### config.mk
export PLATFORM = ihp-sg13g2
export DESIGN_NAME = control_unit
export DESIGN_NICKNAME = d
export VERILOG_FILES = /design/src/rtl/control_unit.sv
export SDC_FILE = /design/constraint.sdc
export NUM_CORES = 1
export LEC_CHECK = 0
export BUFFER_PORTS_ARGS = -buffer_cell sg13g2_buf_2
export CAP_MARGIN = 40
export CORE_MARGIN = 20
export CORE_UTILIZATION = 45
export DETAILED_ROUTE_END_ITERATION = 8
export PLACE_DENSITY_LB_ADDON = 0.12
export SLEW_MARGIN = 15
export SYNTH_ARGS = -nofsm -noshare
export SYNTH_HDL_FRONTEND = slang
export SYNTH_SLANG_ARGS = --single-unit
### constraint.sdc
create_clock -name Clk -period 2.5 [get_ports Clk]
set_input_delay 0.5 -clock Clk [delete_from_list [all_inputs] [get_ports Clk]]
set_output_delay 0.5 -clock Clk [all_outputs]
set_load 0.05 [all_outputs]
### src/rtl/control_unit.sv
// control_unit: Moore sequencer for the 8-bit data path.
// Walks fetch/decode/execute one instruction at a time, drives every data path
// load/select strobe and the memory write enable. Outputs depend only on the
// current state and are held at zero while Reset is low.
module control_unit (
  input  logic       Clk,
  input  logic       Reset,
  input  logic [7:0] IR,
  input  logic [3:0] CCR_Result,
  output logic       IR_Load,
  output logic       MAR_Load,
  output logic       PC_Load,
  output logic       PC_Inc,
  output logic       A_Load,
  output logic       B_Load,
  output logic [2:0] ALU_Sel,
  output logic       CCR_Load,
  output logic [1:0] Bus1_Sel,
  output logic [1:0] Bus2_Sel,
  output logic       write
);

  // Opcodes
  localparam logic [7:0] OP_LDA_IMM = 8'h86;
  localparam logic [7:0] OP_LDA_DIR = 8'h87;
  localparam logic [7:0] OP_LDB_IMM = 8'h88;
  localparam logic [7:0] OP_LDB_DIR = 8'h89;
  localparam logic [7:0] OP_STA_DIR = 8'h96;
  localparam logic [7:0] OP_STB_DIR = 8'h97;
  localparam logic [7:0] OP_ADD     = 8'h42;
  localparam logic [7:0] OP_SUB     = 8'h43;
  localparam logic [7:0] OP_AND     = 8'h44;
  localparam logic [7:0] OP_OR      = 8'h45;
  localparam logic [7:0] OP_INCA    = 8'h46;
  localparam logic [7:0] OP_BRA     = 8'h20;
  localparam logic [7:0] OP_BEQ     = 8'h23;

  // ALU operation codes
  localparam logic [2:0] ALU_ADD  = 3'b000;
  localparam logic [2:0] ALU_SUB  = 3'b001;
  localparam logic [2:0] ALU_AND  = 3'b010;
  localparam logic [2:0] ALU_OR   = 3'b011;
  localparam logic [2:0] ALU_INCA = 3'b100;

  // Bus source selects
  localparam logic [1:0] B1_PC  = 2'b00;
  localparam logic [1:0] B1_A   = 2'b01;
  localparam logic [1:0] B1_B   = 2'b10;
  localparam logic [1:0] B2_ALU = 2'b00;
  localparam logic [1:0] B2_B1  = 2'b01;
  localparam logic [1:0] B2_MEM = 2'b10;

  typedef enum logic [5:0] {
    S_FETCH_0   = 6'd0,
    S_FETCH_1   = 6'd1,
    S_FETCH_2   = 6'd2,
    S_DECODE_3  = 6'd3,
    S_LDA_IMM_4 = 6'd4,
    S_LDA_IMM_5 = 6'd5,
    S_LDA_IMM_6 = 6'd6,
    S_LDB_IMM_4 = 6'd7,
    S_LDB_IMM_5 = 6'd8,
    S_LDB_IMM_6 = 6'd9,
    S_LDA_DIR_4 = 6'd10,
    S_LDA_DIR_5 = 6'd11,
    S_LDA_DIR_6 = 6'd12,
    S_LDA_DIR_7 = 6'd13,
    S_LDA_DIR_8 = 6'd14,
    S_LDB_DIR_4 = 6'd15,
    S_LDB_DIR_5 = 6'd16,
    S_LDB_DIR_6 = 6'd17,
    S_LDB_DIR_7 = 6'd18,
    S_LDB_DIR_8 = 6'd19,
    S_STA_DIR_4 = 6'd20,
    S_STA_DIR_5 = 6'd21,
    S_STA_DIR_6 = 6'd22,
    S_STA_DIR_7 = 6'd23,
    S_STB_DIR_4 = 6'd24,
    S_STB_DIR_5 = 6'd25,
    S_STB_DIR_6 = 6'd26,
    S_STB_DIR_7 = 6'd27,
    S_ADD_4     = 6'd28,
    S_SUB_4     = 6'd29,
    S_AND_4     = 6'd30,
    S_OR_4      = 6'd31,
    S_INCA_4    = 6'd32,
    S_BRA_4     = 6'd33,
    S_BRA_5     = 6'd34,
    S_BRA_6     = 6'd35,
    S_BEQ_SKIP_4 = 6'd36
  } state_t;

  state_t r_state;
  state_t w_next_state;

  // Only the Z flag steers control flow; the remaining flags are not needed here.
  logic w_unused_flags;
  assign w_unused_flags = ^{CCR_Result[3], CCR_Result[1:0]};

  // State register: reset parks the sequencer at the start of fetch.
  always_ff @(posedge Clk or negedge Reset) begin
    if (!Reset) begin
      r_state <= S_FETCH_0;
    end else begin
      r_state <= w_next_state;
    end
  end

  // Next-state logic: linear chains per instruction, decode dispatches on IR.
  always_comb begin
    w_next_state = S_FETCH_0;
    case (r_state)
      S_FETCH_0:   w_next_state = S_FETCH_1;
      S_FETCH_1:   w_next_state = S_FETCH_2;
      S_FETCH_2:   w_next_state = S_DECODE_3;
      S_DECODE_3: begin
        case (IR)
          OP_LDA_IMM: w_next_state = S_LDA_IMM_4;
          OP_LDB_IMM: w_next_state = S_LDB_IMM_4;
          OP_LDA_DIR: w_next_state = S_LDA_DIR_4;
          OP_LDB_DIR: w_next_state = S_LDB_DIR_4;
          OP_STA_DIR: w_next_state = S_STA_DIR_4;
          OP_STB_DIR: w_next_state = S_STB_DIR_4;
          OP_ADD:     w_next_state = S_ADD_4;
          OP_SUB:     w_next_state = S_SUB_4;
          OP_AND:     w_next_state = S_AND_4;
          OP_OR:      w_next_state = S_OR_4;
          OP_INCA:    w_next_state = S_INCA_4;
          OP_BRA:     w_next_state = S_BRA_4;
          OP_BEQ: begin
            // Taken branch reuses the BRA path; not taken just steps over the operand.
            if (CCR_Result[2]) begin
              w_next_state = S_BRA_4;
            end else begin
              w_next_state = S_BEQ_SKIP_4;
            end
          end
          default:    w_next_state = S_FETCH_0;  // illegal opcode behaves as NOP
        endcase
      end
      S_LDA_IMM_4: w_next_state = S_LDA_IMM_5;
      S_LDA_IMM_5: w_next_state = S_LDA_IMM_6;
      S_LDB_IMM_4: w_next_state = S_LDB_IMM_5;
      S_LDB_IMM_5: w_next_state = S_LDB_IMM_6;
      S_LDA_DIR_4: w_next_state = S_LDA_DIR_5;
      S_LDA_DIR_5: w_next_state = S_LDA_DIR_6;
      S_LDA_DIR_6: w_next_state = S_LDA_DIR_7;
      S_LDA_DIR_7: w_next_state = S_LDA_DIR_8;
      S_LDB_DIR_4: w_next_state = S_LDB_DIR_5;
      S_LDB_DIR_5: w_next_state = S_LDB_DIR_6;
      S_LDB_DIR_6: w_next_state = S_LDB_DIR_7;
      S_LDB_DIR_7: w_next_state = S_LDB_DIR_8;
      S_STA_DIR_4: w_next_state = S_STA_DIR_5;
      S_STA_DIR_5: w_next_state = S_STA_DIR_6;
      S_STA_DIR_6: w_next_state = S_STA_DIR_7;
      S_STB_DIR_4: w_next_state = S_STB_DIR_5;
      S_STB_DIR_5: w_next_state = S_STB_DIR_6;
      S_STB_DIR_6: w_next_state = S_STB_DIR_7;
      S_BRA_4:     w_next_state = S_BRA_5;
      S_BRA_5:     w_next_state = S_BRA_6;
      // Last execute states and any unreachable encoding return to fetch.
      default:     w_next_state = S_FETCH_0;
    endcase
  end

  // Output decode: strobes from state only, all forced low while Reset is asserted.
  always_comb begin
    IR_Load  = 1'b0;
    MAR_Load = 1'b0;
    PC_Load  = 1'b0;
    PC_Inc   = 1'b0;
    A_Load   = 1'b0;
    B_Load   = 1'b0;
    ALU_Sel  = ALU_ADD;
    CCR_Load = 1'b0;
    Bus1_Sel = B1_PC;
    Bus2_Sel = B2_ALU;
    write    = 1'b0;
    if (Reset) begin
      case (r_state)
        // MAR <- PC
        S_FETCH_0, S_LDA_IMM_4, S_LDB_IMM_4, S_LDA_DIR_4, S_LDB_DIR_4,
        S_STA_DIR_4, S_STB_DIR_4, S_BRA_4: begin
          MAR_Load = 1'b1;
          Bus1_Sel = B1_PC;
          Bus2_Sel = B2_B1;
        end
        // PC <- PC + 1
        S_FETCH_1, S_LDA_IMM_5, S_LDB_IMM_5, S_LDA_DIR_5, S_LDB_DIR_5,
        S_STA_DIR_5, S_STB_DIR_5, S_BEQ_SKIP_4: begin
          PC_Inc = 1'b1;
        end
        S_FETCH_2: begin
          IR_Load  = 1'b1;
          Bus2_Sel = B2_MEM;
        end
        // MAR <- mem (direct address operand)
        S_LDA_DIR_6, S_LDB_DIR_6, S_STA_DIR_6, S_STB_DIR_6: begin
          MAR_Load = 1'b1;
          Bus2_Sel = B2_MEM;
        end
        S_LDA_IMM_6, S_LDA_DIR_8: begin
          A_Load   = 1'b1;
          Bus2_Sel = B2_MEM;
        end
        S_LDB_IMM_6, S_LDB_DIR_8: begin
          B_Load   = 1'b1;
          Bus2_Sel = B2_MEM;
        end
        S_STA_DIR_7: begin
          write    = 1'b1;
          Bus1_Sel = B1_A;
        end
        S_STB_DIR_7: begin
          write    = 1'b1;
          Bus1_Sel = B1_B;
        end
        S_ADD_4, S_SUB_4, S_AND_4, S_OR_4, S_INCA_4: begin
          A_Load   = 1'b1;
          CCR_Load = 1'b1;
          Bus1_Sel = B1_A;
          Bus2_Sel = B2_ALU;
          case (r_state)
            S_SUB_4:  ALU_Sel = ALU_SUB;
            S_AND_4:  ALU_Sel = ALU_AND;
            S_OR_4:   ALU_Sel = ALU_OR;
            S_INCA_4: ALU_Sel = ALU_INCA;
            default:  ALU_Sel = ALU_ADD;
          endcase
        end
        S_BRA_6: begin
          PC_Load  = 1'b1;
          Bus2_Sel = B2_MEM;
        end
        // Decode and memory-latency wait states drive nothing.
        S_DECODE_3, S_LDA_DIR_7, S_LDB_DIR_7, S_BRA_5: begin
          write = 1'b0;
        end
        default: begin
          write = 1'b0;
        end
      endcase
    end else begin
      write = 1'b0;
    end
  end

endmodule

==> results of run 1 <==
## stage by stage
stage / hold WS, ns / std cells / util [%]
6_report: 0.524 / 216 / 54.4
5_1_grt: 0.556 / 216 / 54.4
4_1_cts: 0.519 / 216 / 54.4
3_5_place_dp: 0.507 / 213 / 53.8
3_3_place_gp: 0.519 / 213 / 53.8
2_1_floorplan: 0.360 / 187 / -
## routing by layer
| metal | vias up | GRT usage (%) | routed length [µm] |
|---|---|---|---|
| Metal1 | 725 | - | - |
| Metal2 | 672 | 15.4 | 2370 |
| Metal3 | 44 | 9.66 | 2270 |
| Metal4 | 0 | 0 | 191 |
| Metal5 | - | 0 | 0 |
## critical path: cells and delay by family (launching register included)
family | cells | cell delay [ns]
AO/OA/AOI/OAI | 3 | 0.38
buffers and inverters | 2 | 0.37
flip-flops | 1 | 0.26
AND/OR/NAND/NOR | 1 | 0.20
## worst paths after layout
| path | from | cells past startpoint | to | slack (ns) |
|---|---|---|---|---|
| min in group asynchronous | Reset | 2 | r_state[4]$_DFF_PN0_ | 0.79 |
| hold / removal | r_state[5]$_DFF_PN0_ | 2 | r_state[4]$_DFF_PN0_ | 0.52 |
| setup / recovery | r_state[0]$_DFF_PN0_ | 6 | Bus2_Sel[0] | 0.63 |
| setup reg to reg | r_state[2]$_DFF_PN0_ | 7 | r_state[0]$_DFF_PN0_ | 1.29 |
| hold reg to reg | r_state[5]$_DFF_PN0_ | 2 | r_state[4]$_DFF_PN0_ | 0.52 |
| max in group asynchronous | Reset | 2 | r_state[5]$_DFF_PN0_ | 1.69 |
## layout by cell type, fill, tap and decap left out, drive strengths merged
cell type	instances
o21ai	24
and4	1
nor2	16
nor3	9
nand2b	7
and2	4
dfrbpq	6
nand4	7
inv	15
or3	1
buf	42
nand2	18
nand3b	1
a21oi	11
or2	1
or4	1
nor4	4
a221oi	4
nor2b	16
nand3	18
and3	1
a22oi	9
## power breakdown
group	switching (W)	internal, W
clock network	0.0000193	0.0000235
logic	0.000384	0.000210
registers	0.0000401	0.000184
## cells by family after synthesis
family | after synthesis
compound gates | 48
buf+inv | 28
flops | 6
simple gates | 105
## area by class of cell
type,instances,area (µm²)
Fill cell,252,1830
Multi-Input combinational cell,153,1450
Timing Repair Buffer,39,328
Sequential cell,6,294
Inverter,15,83.5
Clock buffer,3,27.2
==> results.ini, run 1 <==
[layout]
max_flop_register=r_state
largest_reg_flops=6
final_layout_size_suffix_gt1_share_pct=17.6
reg_top3=r_state x6
num-nets-final=232
num_antenna_cells=0
synthToLayoutAreaGrowth_pct=8.48
fin_area_mm2=0.00218

[clock_tree]
cts_setup_buffers=0
cts-root-buf=buf_2
max-clock-path-buffers=2
post_cts_resized=0
clock_latency_ns=0.14
hold_buffers=0
numCtsBuffers=3
cts_tree=done
htree_num_levels=1
cts.sinks=6
clkTransAtPathRegs_ns=0.04

[global_route]
grt_pass1_wl_um=7960
grt_start_max_net_pins=9
grt_overflow=0
first_global_vias=1361
antenna_found_initial=0
grt_use_total_pct=6.08

[synthesis]
yosys_warnings=1
syn_nets=201
ys_top_cells_by_area=dfrbpq_1, o21ai_1, nand3_1
synth-simple-area-share_pct=48.5
netlist_area_mm2=0.00201
ys_types=30
synth_xor_area_share_pct=0
synthFlopType=dfrbpq_1
yosys_register_bits=6
syn_inst=187
synth_top_cell_by_area=dfrbpq_1
ys_top_cells_by_count=o21ai_1, nand2_1, nand3_1
synth_compound_area_share_pct=23.5
synth_comb_area_leader=simple AND/OR/NAND/NOR gates
synth.most_common_cell=o21ai_1
synth_top_area_share_pct=14.6
syn_area_per_cell_um2=10.8
synth_mux_area_share_pct=0
yosysSeqAreaShare_pct=14.6

[timing]
drv_fanout=0
hold_violations=0
setup_violations=0
report.final.slew_viol_count=0
slew_headroom_pct=91.4
fin_skew_ns=0.00177
tns_ns=0
layout_setup_ws_ns=0.630
fmax_mhz=535
period_share_pct=74.8
fin_crit_ns=1.87
rsz0062_at_grt=no
tightest_slew_ns=0.216

[setup_path]
max_stage_delay_ns=0.26
worstSetupStartpointType=flop
slowest_stage=dfrbpq_1
required_ns=2.00
arrival_ns=1.37
cp_max_fo=7
critical_path_class=flop to primary output
path_cells=buf_1 -> nand2_1 -> o21ai_1 -> a22oi_1 -> a221oi_1 -> buf_2
critPathCaptureType=primary output

[placement]
io_buffers=25
dpl_cell_area_mm2=0.00215
pre_cts_slack_ns=0.706
routabilityCongestion=0.528
dpl.hpwl_um=3910

[hold_path]
min_path_type=flop to flop

[die]
ios=29
core_mm2=0.00401
die_area_mm2=0.0114
core.rowCount=16
start_util_pct=50.2
taps=0
dieHeight_um=107
die_w_um=107

[power]
peakVddDrop_mv=6.35
p_per_area_mw_per_mm2=395
total_power_w=0.000861
leakage_nw=122

[detailed_routing]
wire_per_inst_um=22.4
drt.antenna.violating_nets=0
vias=1441
first_pass_iters=4
drt_iter0_markers=112
drc_errors=0
finalWirelength_um=4830
via_per_inst=6.67

[status]
status=finished, final reports clean

[flow_run]
max-cap-violations=0

Power figures use the tool's default switching activity.
==> inputs of run 2 (changes only) <==
ABC_AREA = 1   (was default)
CORE_AREA = 20 20 83 86   (was default)
CORE_MARGIN = default   (was 20)
CORE_UTILIZATION = default   (was 45)
DIE_AREA = 0 0 103 106   (was default)
clock period = 1.7 ns   (was 2.5 ns; I/O delays follow)
==> results.ini, run 2 <==
[detailed_routing]
first_pass_iters=4  ; unchanged
drc_errors=0  ; unchanged
drt.antenna.violating_nets=0  ; unchanged
wire_per_inst_um=20.1  ; -10%
vias=1257  ; -13%
via_per_inst=6.07  ; -9.0%
drt_iter0_markers=78  ; -30%
finalWirelength_um=4160  ; -14%

[placement]
io_buffers=25  ; unchanged
dp.cells=204  ; -4.2%
routabilityCongestion=0.498  ; -5.6%
dpl.hpwl_um=3620  ; -7.4%
pre_cts_slack_ns=0.271  ; -0.435 ns

[setup_path]
rr_startpoint=r_state[0]$_DFF_PN0_
reg2reg_to=r_state[4]$_DFF_PN0_
arrival_ns=1.21  ; -0.16 ns
worstSetupStartpointType=flop
crit_end=Bus2_Sel[1]
cp_max_fo=5  ; -2
reg2reg_depth=5  ; -2
cp-startpoint=r_state[0]$_DFF_PN0_
required_ns=1.36  ; -0.64 ns
critical_path_class=flop to primary output
reg2reg_setup_slack_ns=0.68  ; -0.61 ns
critPathCaptureType=primary output

[flow_run]
max-cap-violations=0  ; unchanged

[global_route]
first_global_vias=1205  ; -11%
antenna_found_initial=0  ; unchanged
grt_start_max_net_pins=8  ; -1
grt_use_total_pct=5.52  ; -0.56 points
grt_overflow=0  ; unchanged
grt_pass1_wl_um=6850  ; -14%

[timing]
fmax_mhz=645
period_share_pct=91.2
report.final.slew_viol_count=0  ; unchanged
tightest_slew_ns=0.204  ; -0.0120 ns
hold_violations=0  ; unchanged
layout_setup_ws_ns=0.150  ; -0.479 ns
fin_skew_ns=0.000332  ; -0.00143 ns
drv_fanout=0  ; unchanged
slew_headroom_pct=91.9  ; +0.48 points
fin_crit_ns=1.55
rsz0062_at_grt=no
tns_ns=0  ; unchanged
setup_violations=0  ; unchanged

[die]
core.rowCount=16  ; unchanged
ios=29  ; unchanged
taps=0  ; unchanged
dieHeight_um=106  ; -0.79%
die_w_um=103  ; -3.6%
start_util_pct=44.8  ; -5.4 points
core_mm2=0.00377  ; -5.8%
die_area_mm2=0.0109  ; -4.4%

[clock_tree]
max-clock-path-buffers=2  ; unchanged
cts-root-buf=buf_2
clock_latency_ns=0.14  ; about the same
htree_num_levels=1  ; unchanged
cts.sinks=6  ; unchanged
cts_tree=done
hold_buffers=0  ; unchanged
cts_setup_buffers=0  ; unchanged
post_cts_resized=0  ; unchanged
clkTransAtPathRegs_ns=0.04  ; about the same
numCtsBuffers=3  ; unchanged

[synthesis]
yosys_warnings=1  ; unchanged
yosys_register_bits=6  ; unchanged
synth_top_area_share_pct=17.6  ; +3.0 points
syn_inst=177  ; -5.3%
synth_top_cell_by_area=nand2_1
ys_top_cells_by_area=nand2_1, dfrbpq_1, nor2_1
ys_types=22  ; -27%
synth.most_common_cell=nand2_1
yosysSeqAreaShare_pct=17.4  ; +2.8 points
syn_nets=191  ; -5.0%
ys_top_cells_by_count=nand2_1, nor2_1, inv_1
netlist_area_mm2=0.00169  ; -16%
syn_area_per_cell_um2=9.55  ; -11%
synthFlopType=dfrbpq_1

[layout]
layout_common_cells=nand2_1, nor2_1, buf_2
final_layout_size_suffix_gt1_share_pct=23.2  ; +5.6 points
largest_reg_flops=6  ; unchanged
reg_top3=r_state x6
num-nets-final=223  ; -3.9%
stdcell_count=207  ; -4.2%
max_flop_register=r_state
final_common_cell=nand2_1
n_fill_cell=268  ; +6.3%
synthToLayoutAreaGrowth_pct=16.0
num_antenna_cells=0  ; unchanged

[hold_path]
min_path_type=flop to flop

[power]
peakVddDrop_mv=6.02  ; -5.2%
leakage_nw=115  ; -5.7%
p_per_area_mw_per_mm2=526  ; +33%
total_power_w=0.00103  ; +20%

[status]
status=finished, final reports clean

[run 2: worst min path at each step]
stage,start,depth (start not counted),end
floorplan,r_state[3]$_DFF_PN0_,3,r_state[5]$_DFF_PN0_
global placement,r_state[1]$_DFF_PN0_,4,r_state[1]$_DFF_PN0_
detailed placement,r_state[1]$_DFF_PN0_,4,r_state[1]$_DFF_PN0_
CTS,r_state[1]$_DFF_PN0_,4,r_state[1]$_DFF_PN0_
global route,r_state[1]$_DFF_PN0_,4,r_state[1]$_DFF_PN0_
finish,r_state[1]$_DFF_PN0_,4,r_state[1]$_DFF_PN0_
[run 2: power breakdown]
group	internal [W]	switching [W]	total [W]
combinational	0.000196	0.000447	0.000643
sequential	0.000272	0.0000514	0.000324
clock	0.0000346	0.0000299	0.0000645
total	0.000503	0.000528	0.00103
[run 2: per-stage QoR]
| step | util, % | hold slack [ns] | cell area [µm²] |
|---|---|---|---|
| after CTS | 51.9 | 0.497 | 1960 |
| after global placement | 51.2 | 0.482 | 1930 |
| after floorplan | - | 0.428 | 1690 |
| after global routing | 52.0 | 0.525 | 1960 |
| after detailed placement | 51.2 | 0.482 | 1930 |
| final | 52.0 | 0.495 | 1960 |
[run 2: cell type report]
cell class / instances / area (µm²) / area share, %
Multi-Input combinational cell: 145 / 1250 / 63.6
Timing Repair Buffer: 27 / 243 / 12.4
Clock buffer: 3 / 27.2 / 1.39
Sequential cell: 6 / 294 / 15.0
Inverter: 26 / 149 / 7.59
[run 2: kinds of logic after synthesis]
family | Yosys count | synth area share [%]
AND/OR/NAND/NOR | 131 | 65.5
buffers and inverters | 26 | 8.80
AO/OA/AOI/OAI | 14 | 8.37
flip-flops | 6 | 17.4
[run 2: worst max-delay path, cell delays in order, from the launching register on]
cell	delay [ns]
dfrbpq_1	0.26
inv_1	0.07
nor2_1	0.10
inv_1	0.10
nor2_1	0.12
nand2_1	0.07
nand3_1	0.07
inv_1	0.04
a21oi_1	0.08
buf_2	0.16
[run 2: layer usage]
metal | vias to the layer above | track usage [%] | routed length (µm) | share of wire [%]
Metal5 | - | 0 | 0 | 0
Metal4 | 0 | 0.322 | 230 | 5.5
Metal3 | 55 | 8.26 | 1810 | 44
Metal2 | 570 | 14.5 | 2120 | 51
Metal1 | 632 | - | - | -
==> inputs of run 3 (changes only) <==
CAP_MARGIN = 5   (was 40)
REMOVE_ABC_BUFFERS = 1   (was default)
clock period = 1.8 ns   (was 1.7 ns; I/O delays follow)
==> results.ini, run 3 (synthesis results as in run 2) <==
[detailed_routing]
drt.antenna.violating_nets=0  ; unchanged
metal3WireLength_um=1800  ; -0.83%
finalWirelength_um=4140  ; -0.55%
via_per_inst=5.89  ; -2.9%
routed-wl-metal4_um=200  ; -13%
drc_errors=0  ; unchanged
drt_iter0_markers=67  ; -14%
vias=1220  ; -2.9%
first_pass_iters=4  ; unchanged
wire_per_inst_um=20.0  ; -0.55%
wl_metal2_um=2140  ; +1.0%

[setup_path]
cp-startpoint=r_state[4]$_DFF_PN0_
worstSetupStartpointType=flop
reg2reg_setup_slack_ns=0.78  ; +0.10 ns
path_cells=nor2_2 -> buf_1 -> inv_1 -> nor3_1 -> nor2_1 -> nand3_1 -> nor2_1 -> nor2b_1 -> buf_2
slowest_stage=dfrbpq_1
critPathCaptureType=primary output
max_stage_delay_ns=0.22  ; -0.04 ns
rr_startpoint=r_state[1]$_DFF_PN0_
critical_path_class=flop to primary output
reg2reg_depth=7  ; +2
arrival_ns=1.23  ; +0.02 ns
path_common_cell=nor2_1
cp_max_fo=7  ; +2
required_ns=1.44  ; +0.08 ns
reg2reg_to=r_state[0]$_DFF_PN0_

[clock_tree]
cts_tree=done
clkTransAtPathRegs_ns=0.04  ; about the same
post_cts_resized=0  ; unchanged
htree_num_levels=1  ; unchanged
cts.sinks=6  ; unchanged
hold_buffers=0  ; unchanged
numCtsBuffers=3  ; unchanged
clock_latency_ns=0.14  ; about the same
max-clock-path-buffers=2  ; unchanged
cts_setup_buffers=0  ; unchanged
cts-root-buf=buf_2

[layout]
reg_top3=r_state x6
largest_reg_flops=6  ; unchanged
final_layout_size_suffix_gt1_share_pct=22.7  ; -0.48 points
layout_common_cells=nand2_1, nor2_1, buf_2
synthToLayoutAreaGrowth_pct=15.9  ; about the same
num-nets-final=223  ; unchanged
num_antenna_cells=0  ; unchanged
fin_area_mm2=0.00196  ; about the same
max_flop_register=r_state
final_common_cell=nand2_1
n_fill_cell=260  ; -3.0%

[global_route]
grt_pass1_wl_um=6890  ; +0.53%
grt_start_max_net_pins=8  ; unchanged
grt_use_total_pct=5.52  ; unchanged
first_global_vias=1185  ; -1.7%
grt_overflow=0  ; unchanged
antenna_found_initial=0  ; unchanged

[hold_path]
worstHoldStart=r_state[1]$_DFF_PN0_
hold_depth=4  ; unchanged
min_path_type=flop to flop
whs_endpoint=r_state[1]$_DFF_PN0_

[power]
peakVddDrop_mv=7.73  ; +28%
p_per_area_mw_per_mm2=494  ; -6.0%
leakage_nw=116  ; +1.3%
total_power_w=0.000969  ; -6.1%

[timing]
period_share_pct=88.2
hold_violations=0  ; unchanged
rsz0062_at_grt=no
report.final.slew_viol_count=0  ; unchanged
fin_skew_ns=0.00367  ; +0.00333 ns
tightest_slew_ns=0.202  ; -0.00107 ns
drv_fanout=0  ; unchanged
setup_violations=0  ; unchanged
tns_ns=0  ; unchanged
fmax_mhz=630
fin_crit_ns=1.59
slew_headroom_pct=91.9  ; about the same

[die]
taps=0  ; unchanged
core_mm2=0.00377  ; unchanged
die_area_mm2=0.0109  ; unchanged
ios=29  ; unchanged
dieHeight_um=106  ; unchanged
core.rowCount=16  ; unchanged
start_util_pct=44.8  ; unchanged
die_w_um=103  ; unchanged

[placement]
io_buffers=25  ; unchanged
dpl.hpwl_um=3640  ; +0.45%
dpl_cell_area_mm2=0.00193  ; unchanged
routabilityCongestion=0.500  ; +0.38%

[status]
status=finished, final reports clean

[flow_run]
max-cap-violations=0  ; unchanged

-- run 3: cell count changes in the layout (fill, tap and decap cells not counted) --
cell / change
buf_1: +1
buf_2: -1
-- run 3: cell type report --
class | count | area [µm²] | share of cell area [%]
Inverter | 26 | 149 | 7.59
Timing Repair Buffer | 27 | 241 | 12.3
Clock buffer | 3 | 27.2 | 1.39
Sequential cell | 6 | 294 | 15.0
Multi-Input combinational cell | 145 | 1250 | 63.7
-- run 3: through the flow --
stage	cells	hold slack (ns)	utilization, %	setup WS (ns)
after floorplan	177	0.428	-	0.335
after global placement	204	0.461	51.2	0.391
after detailed placement	204	0.468	51.2	0.363
after CTS	207	0.484	51.9	0.225
after global routing	207	0.518	51.9	0.0972
final	207	0.483	51.9	0.213
-- run 3: critical path: cells and delay by family (launching register included) --
family	cells	cell delay [ns]
AND/OR/NAND/NOR	6	0.51
buffers and inverters	3	0.35
flip-flops	1	0.22
-- run 3: how the worst max path moves through the flow --
| stage | endpoint | slack [ns] | depth (start not counted) |
|---|---|---|---|
| detailed placement | A_Load | 0.36 | 6 |
| CTS | MAR_Load | 0.23 | 9 |
| global route | Bus2_Sel[1] | 0.1 | 9 |
| global placement | Bus1_Sel[0] | 0.39 | 6 |
| floorplan | A_Load | 0.33 | 5 |
| finish | MAR_Load | 0.21 | 9 |
-- run 3: routing by layer --
metal	global-route usage [%]	vias up	share of wire, %
Metal1	-	633	-
Metal2	15.2	546	52
Metal3	8.00	41	43
Metal4	0	0	4.8
Metal5	0	-	0
-- run 3: where the power goes --
| part | internal, W | switching (W) |
|---|---|---|
| logic | 0.000183 | 0.000422 |
| registers | 0.000257 | 0.0000455 |
| clock network | 0.0000326 | 0.0000278 |
| total | 0.000473 | 0.000496 |
